**config.mk**
```make
export PLATFORM = asap7
export DESIGN_NAME = fetch_stage
export DESIGN_NICKNAME = d
export VERILOG_FILES = /design/src/rtl/riscv_pkg.sv /design/src/rtl/if_id_reg.sv /design/src/rtl/fetch_stage.sv
export SDC_FILE = /design/constraint.sdc
export NUM_CORES = 1
export LEC_CHECK = 0
export ABC_AREA = 1
export BUFFER_PORTS_ARGS = -buffer_cell BUFx3_ASAP7_75t_R
export CORE_ASPECT_RATIO = 0.75
export CORE_UTILIZATION = 55
export CORNER = BC
export DETAILED_ROUTE_END_ITERATION = 7
export PLACE_DENSITY_LB_ADDON = 0.15
export SYNTH_ARGS = -nofsm -noshare
export SYNTH_HDL_FRONTEND = slang
export SYNTH_SLANG_ARGS = --single-unit
export TNS_END_PERCENT = 20
```
**constraint.sdc**
```tcl
# times in ps, capacitances in fF
create_clock -name clk_i -period 620 [get_ports clk_i]
set_input_delay 62 -clock clk_i [delete_from_list [all_inputs] [get_ports clk_i]]
set_output_delay 62 -clock clk_i [all_outputs]
set_load 2 [all_outputs]
```
**src/rtl/riscv_pkg.sv**
```systemverilog
// Shared RV32 definitions used by the fetch stage and the decode-stage control block.
package riscv_pkg;

  localparam logic [31:0] NOP_INSTR = 32'h0000_0013;  // addi x0,x0,0

  localparam logic [6:0] OP_RTYPE  = 7'b0110011;
  localparam logic [6:0] OP_ITYPE  = 7'b0010011;
  localparam logic [6:0] OP_LOAD   = 7'b0000011;
  localparam logic [6:0] OP_STORE  = 7'b0100011;
  localparam logic [6:0] OP_BRANCH = 7'b1100011;
  localparam logic [6:0] OP_JALR   = 7'b1100111;
  localparam logic [6:0] OP_JAL    = 7'b1101111;

  localparam logic [31:0] RESET_PC_DEFAULT = 32'h0000_0000;

  typedef enum logic {
    BOOT,
    RUN
  } fetch_state_e;

endpackage

```
**src/rtl/if_id_reg.sv**
```systemverilog
// IF/ID pipeline register: bubble load beats hold, hold beats capture.
module if_id_reg
  import riscv_pkg::*;
#(
  parameter int unsigned     WIDTH    = 32,
  parameter logic [WIDTH-1:0] RESET_PC = RESET_PC_DEFAULT[WIDTH-1:0]
) (
  input  logic             clk,
  input  logic             rst,
  input  logic             hold,
  input  logic             bubble,
  input  logic [31:0]      fetch_instr,
  input  logic [WIDTH-1:0] fetch_pc,
  input  logic [WIDTH-1:0] fetch_pc_plus4,
  output logic [31:0]      instr,
  output logic [WIDTH-1:0] pc,
  output logic [WIDTH-1:0] pc_plus4,
  output logic             valid
);

  // NOTE: sequential state uses non-blocking assignments so every register
  // samples the pre-edge values, independent of block ordering.
  always_ff @(posedge clk or posedge rst) begin
    if (rst) begin
      instr    <= NOP_INSTR;
      pc       <= RESET_PC;
      pc_plus4 <= RESET_PC + WIDTH'(4);
      valid    <= 1'b0;
    end else if (bubble) begin
      // PC fields keep their old value; only the instruction is squashed.
      instr <= NOP_INSTR;
      valid <= 1'b0;
    end else if (!hold) begin
      instr    <= fetch_instr;
      pc       <= fetch_pc;
      pc_plus4 <= fetch_pc_plus4;
      valid    <= 1'b1;
    end
  end

endmodule

```
**src/rtl/fetch_stage.sv**
```systemverilog
// Instruction fetch: PC register, next-PC select, IF/ID register and decode field slices.
module fetch_stage
  import riscv_pkg::*;
#(
  parameter int unsigned      WIDTH    = 32,
  parameter logic [WIDTH-1:0] RESET_PC = RESET_PC_DEFAULT[WIDTH-1:0]
) (
  input  logic             clk_i,
  input  logic             rst_i,
  input  logic             stall_i,
  input  logic             flush_i,
  input  logic             redirect_i,
  input  logic [WIDTH-1:0] redirect_target_i,
  output logic [WIDTH-1:0] instr_addr_o,
  input  logic [31:0]      instr_i,
  output logic [31:0]      instr_o,
  output logic [WIDTH-1:0] pc_o,
  output logic [WIDTH-1:0] pc_plus4_o,
  output logic             valid_o,
  output logic [6:0]       op_o,
  output logic [2:0]       funct3_o,
  output logic             funct7bit_o,
  output logic             misalign_o,
  output logic [31:0]      fetch_count_o
);

  fetch_state_e     state_q, state_d;
  logic [WIDTH-1:0] pc_q, pc_d, pc_inc;
  logic             bubble, capture;
  logic             misalign_q;
  logic [31:0]      count_q;

  // Bit 0 of the target is dropped like jalr; bit 1 only feeds the misalign flag.
  logic unused_target_bit0;
  assign unused_target_bit0 = redirect_target_i[0];

  assign pc_inc = pc_q + WIDTH'(4);
  assign bubble = redirect_i | flush_i;

  always_comb begin
    // NOTE: defaults first so no branch of the case leaves a variable unassigned
    // and infers a latch.
    state_d = state_q;
    capture = 1'b0;
    unique case (state_q)
      BOOT: begin
        state_d = RUN;
        capture = !bubble && !stall_i;
      end
      RUN: capture = !bubble && !stall_i;
      default: state_d = BOOT;
    endcase
  end

  always_comb begin
    pc_d = pc_inc;
    if (redirect_i)   pc_d = {redirect_target_i[WIDTH-1:2], 2'b00};
    else if (stall_i) pc_d = pc_q;
  end

  always_ff @(posedge clk_i or posedge rst_i) begin
    if (rst_i) begin
      state_q    <= BOOT;
      pc_q       <= RESET_PC;
      misalign_q <= 1'b0;
      count_q    <= '0;
    end else begin
      state_q <= state_d;
      pc_q    <= pc_d;
      if (redirect_i && redirect_target_i[1]) misalign_q <= 1'b1;
      if (capture) count_q <= count_q + 32'd1;
    end
  end

  if_id_reg #(
    .WIDTH    (WIDTH),
    .RESET_PC (RESET_PC)
  ) u_if_id (
    .clk            (clk_i),
    .rst            (rst_i),
    .hold           (stall_i),
    .bubble         (bubble),
    .fetch_instr    (instr_i),
    .fetch_pc       (pc_q),
    .fetch_pc_plus4 (pc_inc),
    .instr          (instr_o),
    .pc             (pc_o),
    .pc_plus4       (pc_plus4_o),
    .valid          (valid_o)
  );

  assign instr_addr_o  = pc_q;
  assign op_o          = instr_o[6:0];
  assign funct3_o      = instr_o[14:12];
  assign funct7bit_o   = instr_o[30];
  assign misalign_o    = misalign_q;
  assign fetch_count_o = count_q;

endmodule

```
**asap7_excerpts/config.mk**
```make
# Excerpt of asap7/config.mk
# A value set with ?= is a default, which the design's own settings replace.
export DONT_USE_CELLS          = *x1p*_ASAP7* *xp*_ASAP7*
export DONT_USE_CELLS          += SDF* ICG*
export IO_PLACER_H             ?= M4
export IO_PLACER_V             ?= M5
export PLACE_DENSITY ?= 0.60
export MIN_ROUTING_LAYER       ?= M2
export MIN_CLK_ROUTING_LAYER   ?= M4
export MAX_ROUTING_LAYER       ?= M7
```
**asap7_excerpts/tech.lef**
```lef
# Excerpt of asap7/lef/asap7_tech_1x_201209.lef
LAYER M2
  TYPE ROUTING ;
  DIRECTION HORIZONTAL ;
  WIDTH 0.018 ;
  PITCH 0.045 0.036 ;
END M2
LAYER M3
  TYPE ROUTING ;
  DIRECTION VERTICAL ;
  PITCH 0.036 ;
  WIDTH 0.018 ;
END M3
LAYER M4
  TYPE ROUTING ;
  DIRECTION HORIZONTAL ;
  PITCH 0.048 ;
  WIDTH 0.024 ;
END M4
LAYER M5
  TYPE ROUTING ;
  DIRECTION VERTICAL ;
  PITCH 0.048 ;
  WIDTH 0.024 ;
END M5
LAYER M6
  TYPE ROUTING ;
  DIRECTION HORIZONTAL ;
  PITCH 0.064 ;
  WIDTH 0.032 ;
END M6
LAYER M7
  TYPE ROUTING ;
  DIRECTION VERTICAL ;
  PITCH 0.064 ;
  WIDTH 0.032 ;
  TYPE ROUTING ;
  DIRECTION VERTICAL ;
END M7
# Excerpt of asap7/lef/asap7sc7p5t_28_R_1x_220121a.lef
SITE asap7sc7p5t
  CLASS CORE ;
  SIZE 0.054 BY 0.270 ;
END asap7sc7p5t
```
**asap7_excerpts/setRC.tcl**
```tcl
# Excerpt of asap7/setRC.tcl
# Resistance in kohm and capacitance in fF, per um of wire. Final timing uses extracted values instead.
set_layer_rc -layer M2 -resistance 4.62311E-02 -capacitance 1.84542E-01
set_layer_rc -layer M3 -resistance 3.63251E-02 -capacitance 1.53955E-01
set_layer_rc -layer M4 -resistance 2.03083E-02 -capacitance 1.89434E-01
set_layer_rc -layer M5 -resistance 1.93005E-02 -capacitance 1.71593E-01
set_layer_rc -layer M6 -resistance 1.18619E-02 -capacitance 1.76146E-01
set_layer_rc -layer M7 -resistance 1.25311E-02 -capacitance 1.47030E-01
set_wire_rc -signal -resistance 3.23151E-02 -capacitance 1.73323E-01
set_wire_rc -clock -resistance 5.13971E-02 -capacitance 1.44549E-01
```
**asap7_excerpts/cells.lib**
```liberty
/* Excerpt of the cell library that the flow read, with its values unchanged. It holds, for a
   selection of cell families, the type with the most instances after synthesis of the first run. It
   also covers part of the worst setup path after layout of the first run. Some of that path's arcs
   have their delay table, in full. Units and nominal conditions, the same in each file, are given
   once. Everything else is left out. */
/* asap7/lib/NLDM/asap7sc7p5t_INVBUF_RVT_FF_nldm_220122.lib.gz */
library (asap7sc7p5t_INVBUF_RVT_FF_nldm_211120) {
  delay_model : table_lookup;
  capacitive_load_unit (1,ff);
  leakage_power_unit : "1pW";
  time_unit : "1ps";
  voltage_unit : "1V";
  nom_temperature : 0;
  nom_voltage : 0.77;
  operating_conditions (PVT_0P77V_0C) {
    process : 1;
    temperature : 0;
    voltage : 0.77;
  }
  cell (INVx1_ASAP7_75t_R) {
    area : 0.04374;
    leakage_power () {
      value : 32.6162;
    }
    pin (Y) {
      direction : output;
      function : "!A";
      max_capacitance : 46.08;
    }
    pin (A) {
      direction : input;
      capacitance : 0.683716;
    }
  }
}
/* asap7/lib/NLDM/asap7sc7p5t_SIMPLE_RVT_FF_nldm_211120.lib.gz */
library (asap7sc7p5t_SIMPLE_RVT_FF_nldm_250407) {
  lu_table_template (delay_template_7x7) {
    variable_1 : input_net_transition;
    variable_2 : total_output_net_capacitance;
  }
  cell (NAND2x1_ASAP7_75t_R) {
    area : 0.08748;
    cell_leakage_power : 73.0228;
    leakage_power () {
      value : 73.0228;
    }
    pin (Y) {
      direction : output;
      function : "(!A) + (!B)";
      max_capacitance : 46.08;
    }
    pin (A) {
      direction : input;
      capacitance : 1.07898;
    }
    pin (B) {
      direction : input;
      capacitance : 1.08055;
    }
  }
  cell (NAND3x1_ASAP7_75t_R) {
    area : 0.16038;
    pin (Y) {
      direction : output;
      function : "(!A) + (!B) + (!C)";
      max_capacitance : 46.08;
      timing () {
        related_pin : "A";
        timing_sense : negative_unate;
        timing_type : combinational;
        cell_rise (delay_template_7x7) {
          index_1 ("5, 10, 20, 40, 80, 160, 320");
          index_2 ("0.72, 1.44, 2.88, 5.76, 11.52, 23.04, 46.08");
          values ( \
            "7.12961, 9.28674, 13.3664, 21.1675, 36.4305, 66.7343, 127.234", \
            "8.72899, 10.8343, 14.9172, 22.7867, 38.1283, 68.4893, 129.019", \
            "11.1919, 13.8669, 18.2093, 26.0992, 41.4956, 71.9561, 132.534", \
            "14.7761, 18.2424, 23.8799, 32.908, 48.3704, 78.898, 139.546", \
            "20.2389, 24.7138, 32.1917, 43.9108, 62.196, 92.8937, 153.411", \
            "28.9161, 34.7815, 44.5006, 59.8166, 83.8355, 120.64, 181.924", \
            "43.3181, 50.9037, 63.4919, 83.7438, 115.192, 163.625, 237.752" \
          );
        }
      }
    }
    pin (A) {
      direction : input;
      capacitance : 1.42068;
    }
    pin (B) {
      direction : input;
      capacitance : 1.38196;
    }
    pin (C) {
      direction : input;
      capacitance : 1.33341;
    }
  }
  cell (NOR2x1_ASAP7_75t_R) {
    area : 0.08748;
    cell_leakage_power : 45.8729;
    leakage_power () {
      value : 45.8729;
    }
    pin (Y) {
      direction : output;
      function : "(!A * !B)";
      max_capacitance : 46.08;
    }
    pin (A) {
      direction : input;
      capacitance : 1.08944;
    }
    pin (B) {
      direction : input;
      capacitance : 1.10419;
    }
  }
  cell (XOR2x2_ASAP7_75t_R) {
    area : 0.16038;
    pin (Y) {
      direction : output;
      function : "(A * !B) + (!A * B)";
      max_capacitance : 92.16;
      timing () {
        related_pin : "A";
        timing_sense : non_unate;
        timing_type : combinational;
        cell_rise (delay_template_7x7) {
          index_1 ("5, 10, 20, 40, 80, 160, 320");
          index_2 ("1.44, 2.88, 5.76, 11.52, 23.04, 46.08, 92.16");
          values ( \
            "23.4709, 26.0977, 30.5693, 38.6187, 54.0005, 84.4399, 145.205", \
            "24.9618, 27.5928, 32.0635, 40.1134, 55.4939, 85.9426, 146.701", \
            "27.5547, 30.1879, 34.6614, 42.7134, 58.1006, 88.5449, 149.304", \
            "31.3886, 34.001, 38.463, 46.5056, 61.9142, 92.3565, 153.093", \
            "37.0121, 39.6316, 44.0942, 52.1406, 67.5065, 97.9539, 158.701", \
            "45.4209, 48.0438, 52.5235, 60.5976, 75.9754, 106.402, 167.142", \
            "58.165, 60.816, 65.3113, 73.4073, 88.825, 119.302, 180.009" \
          );
        }
      }
    }
    pin (A) {
      direction : input;
      capacitance : 0.995826;
    }
    pin (B) {
      direction : input;
      capacitance : 1.08174;
    }
  }
}
/* asap7/lib/NLDM/asap7sc7p5t_SEQ_RVT_FF_nldm_220123.lib */
library (asap7sc7p5t_SEQ_RVT_FF_nldm_220123) {
  cell (DFFASRHQNx1_ASAP7_75t_R) {
    area : 0.37908;
    leakage_power () {
      value : 190.671;
    }
    pin (QN) {
      direction : output;
      function : "IQN";
      max_capacitance : 46.08;
    }
    pin (CLK) {
      direction : input;
      capacitance : 0.503152;
    }
    pin (D) {
      direction : input;
      capacitance : 0.623429;
    }
    pin (RESETN) {
      direction : input;
      capacitance : 0.802909;
    }
    pin (SETN) {
      direction : input;
      capacitance : 1.16446;
    }
    ff (IQN,IQNN) {
      clear : "!SETN";
      clocked_on : "CLK";
      next_state : "!D";
      preset : "!RESETN";
    }
  }
}
```
# The excerpt's cells in the synthesized netlist of the first run
[synth_cell_usage] cell_type="INVx1" count=170 total_area_um2=7.436
[synth_cell_usage] cell_type="DFFASRHQNx1" count=156 total_area_um2=59.136
[synth_cell_usage] cell_type="NOR2x1" count=120 total_area_um2=10.498
[synth_cell_usage] cell_type="NAND2x1" count=83 total_area_um2=7.261
[synth_cell_usage] cell_type="XOR2x2" count=38 total_area_um2=6.094
[synth_cell_usage] cell_type="NAND3x1" count=9 total_area_um2=1.443
[synth_cell_usage] cell_type="other types (22)" count=293 total_area_um2=30.851
[synth_cell_usage] cell_type="total" count=869 total_area_um2=122.720

# Slew, load and delay along the final worst setup path of the first run
# Extracted parasitics: loads include the wires, and delays are computed at the effective capacitance, not at the whole load.
[layout_path_start] path_type="in2reg" input_arrival_ps=62.0
[layout_path_arcs] cell_type="BUFx3" pins="A -> Y" edges="rise -> rise" input_wire_delay_ps=0.0 in_slew_ps=0.1 load_fF=44.88 cell_delay_ps=41.2
[layout_path_arcs] cell_type="NOR2x2" pins="A -> Y" edges="rise -> fall" input_wire_delay_ps=10.4 in_slew_ps=107.1 load_fF=6.67 cell_delay_ps=33.1
[layout_path_arcs] cell_type="NAND2x2" pins="B -> Y" edges="fall -> rise" input_wire_delay_ps=0.7 in_slew_ps=40.6 load_fF=10.16 cell_delay_ps=29.5
[layout_path_arcs] cell_type="INVx2" pins="A -> Y" edges="rise -> fall" input_wire_delay_ps=0.5 in_slew_ps=42.6 load_fF=43.20 cell_delay_ps=59.8
[layout_path_arcs] cell_type="NAND3x1" pins="A -> Y" edges="fall -> rise" input_wire_delay_ps=6.0 in_slew_ps=123.0 load_fF=2.28 cell_delay_ps=35.1
[layout_path_arcs] cell_type="INVx1" pins="A -> Y" edges="rise -> fall" input_wire_delay_ps=0.1 in_slew_ps=38.9 load_fF=1.08 cell_delay_ps=11.0
[layout_path_arcs] cell_type="NAND2x1" pins="A -> Y" edges="fall -> rise" input_wire_delay_ps=0.1 in_slew_ps=13.8 load_fF=2.28 cell_delay_ps=14.9
[layout_path_arcs] cell_type="NOR2x1" pins="B -> Y" edges="rise -> fall" input_wire_delay_ps=0.2 in_slew_ps=19.7 load_fF=2.20 cell_delay_ps=13.5
[layout_path_arcs] cell_type="XOR2x2" pins="A -> Y" edges="fall -> rise" input_wire_delay_ps=0.1 in_slew_ps=16.1 load_fF=0.66 cell_delay_ps=25.1
[layout_path_end] t_arrival_ps=343.3 required_ps=665.4 path_slack_ps=322.0

==> qor.yml, run 1 <==
outcome:
  status: "completed"
clock_tree:
  path_clk_slew_ps: 16
  cts_root_buf: "BUFx4"
  clockBufferDepth: 2
  cts_buffers: 17
  cts_tree: "built"
  htree_levels: 4
  cts.repair.resized: 0
  post-cts-setup-buffer-count: 0
  clock_latency_ps: 65
  ctsHoldBuffers: 0
  clock_sinks: 156
floorplanning:
  core_um2: 218
  dieHeight_um: 14.9
  ios: 242
  die_w_um: 19.2
  die_area_um2: 287
  start_util_pct: 56.3
  rows: 47
timing:
  fmax_mhz: 3360
  fin_crit_sh_pct: 48.1
  final.setup.tns_ps: 0
  setup_viol: 0
  hold_violations: 0
  fin_crit_ps: 298
  finalClockSkew_ps: 6.64
  tightest_slew_ps: 218
  holdWs_ps: 5.24
  relSlewSlack_pct: 31.7
  rsz0062_at_grt: "no"
  slew_violations: 0
synth:
  async_flop_share_pct: 100
  post_synth_num_cell_types: 28
  netlist_area_um2: 123
  synth_top_cell_by_area: "DFFASRHQNx1"
  yosysSeqAreaShare_pct: 48.2
  yosys-top-cells-area: "DFFASRHQNx1, NOR2x1, INVx1, NAND2x1, OAI21x1"
  syn-instance-count: 869
  synth_top_area_share_pct: 48.2
  synth_warnings: 1
  synth_seq_cells: 156
  synth-main-ff-cell: "DFFASRHQNx1"
  syn_avg_cell_area_um2: 0.141
place:
  dp.cells: 1304
  place_congestion: 0.568
  dpl.hpwl_um: 1960
  io_buffer_count: 234
min_path:
  hp-start: "instr_i[15]"
  hold_class: "in -> reg"
pwr:
  combPwrFrac_pct: 28.8
  powerDensity_mw_per_mm2: 6730
  p_int_mw: 0.677
  clockPowerShare_pct: 34.5
  leakagePower_nw: 76.4
  switchingPower_mw: 0.367
  ir_worst_vdd_v: 0.00294
  p_sw_share_pct: 35.1
  p_seq_share_pct: 36.7
worst_setup_path:
  critPathKind: "in -> reg"
  worst-path-buf-inv: 3
  cpMaxStageDelayCell: "INVx2"
  cp-start-kind: "input port"
  worst_ep_arrival_time_ps: 343
  cp_top_family: "simple AND/OR/NAND/NOR gates"
  worst-path-max-fanout: 48
  cp-startpoint: "redirect_i"
  endpoint_kind: "flop"
  worst_path_largest_cell_delay_ps: 60
  rr_startpoint: "instr_addr_o[2]"
  required_ps: 665
  crit_chain: "BUFx3, NOR2x2, NAND2x2, INVx2, NAND3x1, INVx1, NAND2x1, NOR2x1, XOR2x2"
finish:
  diodes: 0
  multi_input_area_um2: 51.7
  final_nets: 1298
  layout_commonest_cell: "BUFx3"
  n_fill_cell: 1200
  seq_area_um2: 59.1
  syn2layout_area_growth_pct: 26.3
  layout_common_cells: "BUFx3, INVx1, DFFASRHQNx1, TIEHIx1, NOR2x1"
  fin_cells: 1336
  drive_above_1_share_pct: 28.7
detailed_routing:
  wl_m2_um: 929
  vias_per_cell: 6.57
  dr.pass1.iters: 4
  wl_m3_um: 1190
  drt_iter0_drc: 261
  vias: 8771
  wl_um: 2620
  remaining_drc_errors: 0
  wl_m4_um: 404
  ant_nets: 0
  routedWlPerCell_um: 1.96
global_routing:
  grt_max_degree: 110
  grt.overflow.total: 0
  grt_pass1_wl_um: 4130
  grt_pass1_vias: 8143
  grt.total_usage_pct: 11.3
flow_run:
  maxCapViolCount: 0
[metal layers]
layer / share of wire [%] / vias up / global-route usage [%]
M5: 3.6 / 4 / 3.15
M1: - / 3242 / -
M2: 35 / 4727 / 26.1
M3: 45 / 653 / 20.7
M7: 0 / - / 0
M6: 0.19 / 0 / 0.223
M4: 15 / 145 / 5.91
[cell type report]
type,instances,share of cell area [%]
repair buffers,236,13.4
clock buffers,20,2.55
flip-flops and latches,156,38.2
clock inverters,12,1.19
inverters,175,5.00
multi-input cells,481,33.4
tie cells,162,4.57
well taps,94,1.77
[cell usage after synthesis, types with 20 or more instances]
library cell,n
AND2x2,20
NAND2x1,83
OAI21x1,53
DFFASRHQNx1,156
AO21x1,46
AOI22x1,28
NOR2x1,120
INVx1,170
AO32x1,29
XOR2x2,38
BUFx2,51
[sequential cells by signal, summed over array words and instances (netlist names)]
register and count:
fetch_count_o 32, instr_addr_o 30, u_if_id.pc_plus4 30, u_if_id.instr 32, misalign_o 1, u_if_id.valid 1
u_if_id.pc 30
[per-stage QoR]
| stage | instance area [um2] | utilization (%) | power [mW] | setup WS, ps |
|---|---|---|---|---|
| floorplan | 130 | - | 0.587 | 150 |
| global placement | 149 | 68.5 | 0.688 | 264 |
| detailed placement | 149 | 68.5 | 0.691 | 261 |
| CTS | 155 | 71.1 | 1.05 | 323 |
| global route | 155 | 71.1 | 1.07 | 310 |
| finish | 155 | 71.1 | 1.04 | 322 |
[cells by family after synthesis]
kind of cell | count (synthesis) | synth area share (%)
buffers and inverters | 230 | 9.66
AOI/OAI and AO/OA | 177 | 16.4
xor gates and xnor gates | 40 | 5.25
other | 2 | 0.0713
DFF | 156 | 48.2
and+or+nand+nor | 264 | 20.4
[worst reg2reg max path, stage delays in order (launching register included)]
cell         delay [ps]
DFFASRHQNx1          59
NOR2x2               24
NAND2x1              16
NOR2x1               23
NAND2x1              31
XOR2x2               31
NAND2x1               8
OA21x2               19
[path summary, 6_finish.rpt]
check                           slack, ps  depth (start not counted)                    to
worst max-delay path                  322                          9     fetch_count_o[31]
worst max register to register        393                          7  u_if_id.pc_plus4[12]
worst min register to register         39                          1      u_if_id.instr[1]
min in group asynchronous              27                          2      fetch_count_o[7]
max in group asynchronous             451                          3      u_if_id.instr[0]
worst min-delay path                    5                          2     u_if_id.instr[15]
[power groups by stage]
stage          clock network (mW)  registers [mW]  logic [mW]
2_1_floorplan                   0           0.385       0.202
3_3_place_gp                    0           0.389       0.299
3_5_place_dp                    0           0.390       0.301
4_1_cts                     0.361           0.384       0.302
5_1_grt                     0.373           0.386       0.315
6_report                    0.360           0.383       0.301
(Power assumes the default switching activity.)
==> run 2, diff against run 1 <==
CORE_UTILIZATION = 49   (was 55)
clock period = 270 ps   (was 620 ps; I/O delays follow)
==> run 2 against run 1 <==
Net effect: clock-buffer cell count rose by 4; non-clock buffer count rose by 204; global-route usage up 0.38 points; sequential cell count unchanged.
==> qor.yml, run 2 (synthesis gave the netlist of run 1 again) <==
outcome:
  status: "completed"
global_routing:
  grt.overflow.total: 0  # unchanged
  grt_pass1_vias: 9286  # +14%
  grt_pass1_wl_um: 4700  # +14%
  grt_max_degree: 48  # -56%
  grt.total_usage_pct: 11.6  # +0.38 points
clock_tree:
  clock_latency_ps: 63  # -2 ps
  cts_tree: "built"
  path_clk_slew_ps: 12  # -4 ps
  clock_sinks: 156  # unchanged
  clockBufferDepth: 2  # unchanged
  cts_buffers: 17  # unchanged
  cts_root_buf: "BUFx4"
  htree_levels: 4  # unchanged
  cts.repair.resized: 0  # unchanged
detailed_routing:
  remaining_drc_errors: 0  # unchanged
  routedWlPerCell_um: 1.93  # -1.5%
  vias_per_cell: 6.37  # -3.0%
  wl_um: 2990  # +14%
  drt_iter0_drc: 238  # -8.8%
  dr.pass1.iters: 4  # unchanged
  vias: 9848  # +12%
  ant_nets: 0  # unchanged
finish:
  diodes: 0  # unchanged
  n_fill_cell: 1272  # +6.0%
  layout_commonest_cell: "BUFx3"
  final_nets: 1502  # +16%
  syn2layout_area_growth_pct: 38.5
  multi_input_area_um2: 51.7  # unchanged
  fin_cells: 1546  # +16%
  seq_area_um2: 59.1  # unchanged
  final_area_um2: 170  # +9.7%
  layout_common_cells: "BUFx3, BUFx2, INVx1"
  final_core_utilization_pct: 69.2  # -1.9 points
  drive_above_1_share_pct: 38.7  # +10 points
floorplanning:
  die_area_um2: 318  # +11%
  rows: 50  # +6.4%
  start_util_pct: 50.0  # -6.4 points
  dieHeight_um: 15.7  # +5.1%
  die_w_um: 20.3  # +5.3%
  ios: 242  # unchanged
  core_um2: 246  # +13%
worst_setup_path:
  crit_top_cell: "NAND2x1"
  worst-path-max-fanout: 5  # -90%
  required_ps: 317  # -348 ps
  crit_chain: "NOR2x2, NAND2x1, NOR2x1, NAND2x1, XOR2x2, NAND2x1, OA21x2"
  cpMaxStageDelayCell: "DFFASRHQNx1"
  reg2reg_depth: 7  # unchanged
  cp-start-kind: "flop"
  cp_num_cells: 7  # -2
  endpoint_kind: "flop"
  worst_ep_arrival_time_ps: 275  # -68 ps
  worst_path_largest_cell_delay_ps: 60  # about the same
  worst-path-buf-inv: 0  # -3
  critPathKind: "reg -> reg"
  cp_top_family: "simple AND/OR/NAND/NOR gates"
place:
  io_buffer_count: 234  # unchanged
  dp.cells: 1319  # +1.2%
  place_congestion: 0.577  # +1.5%
  dpl.hpwl_um: 2050  # +4.4%
  pre_cts_ws_ps: 46.9  # -215 ps
  placed_area_um2: 150  # +0.84%
timing:
  relSlewSlack_pct: 60.0  # +28 points
  tightest_slew_ps: 128  # -90.5 ps
  fin_crit_sh_pct: 84.4
  slew_violations: 0  # unchanged
  hold_violations: 0  # unchanged
  setup_viol: 0  # unchanged
  final.setup.tns_ps: 0  # unchanged
  finalClockSkew_ps: 3.58  # -3.06 ps
  fin_crit_ps: 228
  rsz0062_at_grt: "no"
  setup_slack_ps: 42.1  # -280 ps
  fmax_mhz: 4390
  holdWs_ps: 2.83  # -2.41 ps
pwr:
  clockPowerShare_pct: 34.2  # -0.3 points
  p_seq_share_pct: 35.3  # -1.4 points
  ir_worst_vdd_v: 0.00526  # +79%
  switchingPower_mw: 0.832  # +130%
  combPwrFrac_pct: 30.5  # +1.7 points
  p_sw_share_pct: 33.3  # -1.8 points
  powerDensity_mw_per_mm2: 14700  # +120%
  total_power_mw: 2.49  # +140%
  leakagePower_nw: 87.3  # +14%
  p_int_mw: 1.66  # +150%
flow_run:
  maxCapViolCount: 0  # unchanged
min_path:
  hold_class: "in -> reg"
  hold_depth: 5  # +3
## run 2: timing repair
item	in CTS	in global routing
endpoints found under the hold margin	91	0
setup buffers	0	0
hold buffers	195	0
## run 2: per-layer routing
metal	routed length [um]	global-route usage [%]	vias up
M6	7	0.278	0
M1	-	-	3650
M2	1060	26.4	5306
M4	402	5.01	147
M7	0	0	-
M5	124	3.58	2
M3	1400	22.3	743
## run 2: area by class of cell
class | instances | share of cell area, %
tie | 162 | 4.17
multi-input combinational | 481 | 30.4
inverter | 175 | 4.56
sequential | 156 | 34.8
timing repair buffer | 440 | 21.2
tap | 100 | 1.72
clock inverter | 8 | 0.369
clock buffer | 24 | 2.78
## run 2: power groups by stage
stage	registers [mW]	logic, mW	clock network (mW)
floorplan	0.880	0.464	0
global placement	0.892	0.692	0
detailed placement	0.895	0.695	0
CTS	0.880	0.760	0.859
global route	0.886	0.797	0.884
finish	0.880	0.761	0.854
## run 2: worst register-to-register path, delay by kind of cell (launching register included)
family / cells / stage delay (ps)
xor gates and xnor gates: 1 / 31
DFF: 1 / 60
and+or+nand+nor: 5 / 103
AOI/OAI and AO/OA: 1 / 18
## run 2: worst paths after layout
| kind | start | end | slack, ps |
|---|---|---|---|
| setup reg to reg | instr_addr_o[2] | u_if_id.pc_plus4[12] | 42 |
| hold reg to reg | u_if_id.pc_plus4[2] | u_if_id.pc_plus4[2] | 42 |
| min in group asynchronous | rst_i | fetch_count_o[1] | 12 |
| hold / removal | redirect_target_i[31] | instr_addr_o[31] | 3 |
| setup / recovery | instr_addr_o[2] | u_if_id.pc_plus4[12] | 42 |
| max in group asynchronous | rst_i | u_if_id.instr[0] | 172 |
==> run 3, diff against run 2 <==
clock period = 208 ps   (was 270 ps; I/O delays follow)
==> run 3 against run 2 <==
Net effect: worst hold slack improved by 0.58 ps; clock skew grew 0.70 ps; worst setup slack worse by 36 ps; critical path type unchanged; first-iteration DRC count is 4.6% higher; sequential share of layout area fell by 0.71 points; sequential power rose by 27%; largest power group unchanged.
==> qor.yml, run 3 (synthesis gave the netlist of run 1 again) <==
outcome:
  status: "completed"
global_routing:
  grt_max_degree: 54  # +13%
  use_m4_pct: 5.01  # unchanged
  grt_use_m2_pct: 27.9  # +1.5 points
  grt.overflow.total: 0  # unchanged
  grt_util_m3_pct: 22.0  # -0.23 points
  grt_pass1_vias: 9429  # +1.5%
  grt_pass1_wl_um: 4750  # +1.2%
  grt.total_usage_pct: 11.7  # +0.10 points
  grt-busiest-layer: "M2"
floorplanning:
  dieHeight_um: 15.7  # unchanged
  ios: 242  # unchanged
  rows: 50  # unchanged
  core_um2: 246  # unchanged
  die_area_um2: 318  # unchanged
  start_util_pct: 50.0  # unchanged
  die_w_um: 20.3  # unchanged
finish:
  n_fill_cell: 1236  # -2.8%
  diodes: 0  # unchanged
  syn2layout_area_growth_pct: 41.4
  final_area_um2: 174  # +2.1%
  fin_cells: 1584  # +2.5%
  final_nets: 1540  # +2.5%
  layout_common_cells: "BUFx3, BUFx2, INVx1"
  drive_above_1_share_pct: 40.4  # +1.6 points
  multi_input_area_um2: 51.8  # +0.11%
  layout_commonest_cell: "BUFx3"
  seq_area_um2: 59.1  # unchanged
timing:
  hold_violations: 0  # unchanged
  finalClockSkew_ps: 4.29  # +0.702 ps
  tightest_slew_ps: 125  # -2.78 ps
  setup_viol: 0  # unchanged
  fin_crit_sh_pct: 97.2  # +13 points
  fin_crit_ps: 202  # -25.6 ps
  fmax_mhz: 4940  # +13%
  slew_violations: 0  # unchanged
  relSlewSlack_pct: 60.9  # +0.87 points
  rsz0062_at_grt: "yes"
  holdWs_ps: 3.41  # +0.579 ps
detailed_routing:
  remaining_drc_errors: 0  # unchanged
  wl_um: 3020  # +1.1%
  dr.pass1.iters: 4  # unchanged
  ant_nets: 0  # unchanged
  vias_per_cell: 6.36  # about the same
  drt_iter0_drc: 249  # +4.6%
  routedWlPerCell_um: 1.91  # -1.4%
  vias: 10080  # +2.4%
place:
  dpl.hpwl_um: 2080  # +1.6%
  dp.cells: 1349  # +2.3%
  place_congestion: 0.573  # -0.59%
  io_buffer_count: 234  # unchanged
  placed_area_um2: 153  # +2.0%
worst_setup_path:
  rrSetupSlack_ps: 6  # -36 ps
  worst-path-max-fanout: 8  # +3
  rr_startpoint: "instr_addr_o[3]"
  critPathKind: "reg -> reg"
  endpoint_kind: "flop"
  required_ps: 256  # -61 ps
  reg2reg_depth: 8  # +1
  cp-start-kind: "flop"
  worst_ep_arrival_time_ps: 251  # -25 ps
  worstReg2RegEnd: "instr_addr_o[27]"
clock_tree:
  path_clk_slew_ps: 14  # about the same
  cts_tree: "built"
  cts_buffers: 17  # unchanged
  clock_latency_ps: 64  # about the same
  clock_sinks: 156  # unchanged
  htree_levels: 4  # unchanged
  cts_root_buf: "BUFx4"
  clockBufferDepth: 2  # unchanged
min_path:
  hp-start: "redirect_target_i[8]"
  hold_depth: 6  # +1
  hold_class: "in -> reg"
  min_to: "instr_addr_o[8]"
pwr:
  leakagePower_nw: 90.6  # +3.8%
  powerDensity_mw_per_mm2: 18800  # +28%
  ir_worst_vdd_v: 0.00709  # +35%
flow_run:
  maxCapViolCount: 0  # unchanged
-- run 3: cell count changes in the layout (fill, tap and decap cells not counted), sizes merged --
| cell | before | now |
|---|---|---|
| BUF | 464 | 503 |
| INV | 183 | 182 |
-- run 3: how the worst max path moves through the flow --
stage | start | endpoint | cells past startpoint
after global placement | stall_i | fetch_count_o[31] | 9
after detailed placement | stall_i | fetch_count_o[31] | 9
after CTS | fetch_count_o[5] | fetch_count_o[31] | 8
after global routing | instr_addr_o[3] | instr_addr_o[31] | 7
after floorplan | instr_addr_o[2] | u_if_id.pc_plus4[12] | 7
final | instr_addr_o[3] | instr_addr_o[27] | 8
-- run 3: cell type report --
class	count	share of cell area, %
clock buffer	25	2.67
clock inverter	7	0.353
inverter	175	4.47
multi-input combinational	481	29.8
sequential	156	34.1
tap	100	1.68
tie	162	4.08
timing repair buffer	478	22.8
-- run 3: where the power goes --
part / internal (mW) / switching (mW) / leakage (nW)
clock: 0.631 / 0.459 / 4.78
sequential: 1.03 / 0.0912 / 17.4
combinational: 0.514 / 0.543 / 68.5
total: 2.17 / 1.09 / 90.6
-- run 3: through the flow --
stage	total power, mW	setup TNS, ps	util (%)	worst slack (ps)
after floorplan	1.74	0	-	10.8
after global placement	2.10	0	62.4	8.72
after detailed placement	2.10	0	62.4	6.24
after CTS	3.27	0	70.5	4.22
after global routing	3.36	-0.498	70.6	-0.293
final	3.27	0	70.6	5.77
-- run 3: worst max-delay path, cell delays in order (launching register included) --
cell and delay, ps:
DFFASRHQNx1 49, NOR2x2 18, NAND2x2 17, NOR2x2 24, NAND2x2 21, OA21x2 22, OAI21x1 8, NAND2x1 9
BUFx2 13
-- run 3: what timing repair did --
action	in CTS	in global routing
resized for setup	0	1
setup endpoints to repair	0	6
hold endpoints to repair	125	3
hold buffers	199	3
setup buffers	0	1
-- run 3: layer usage --
layer | routed length, um | part of all wire (%)
M2 | 1110 | 37
M3 | 1390 | 46
M4 | 414 | 14
M5 | 111 | 3.7
M6 | 0 | 0
M7 | 0 | 0
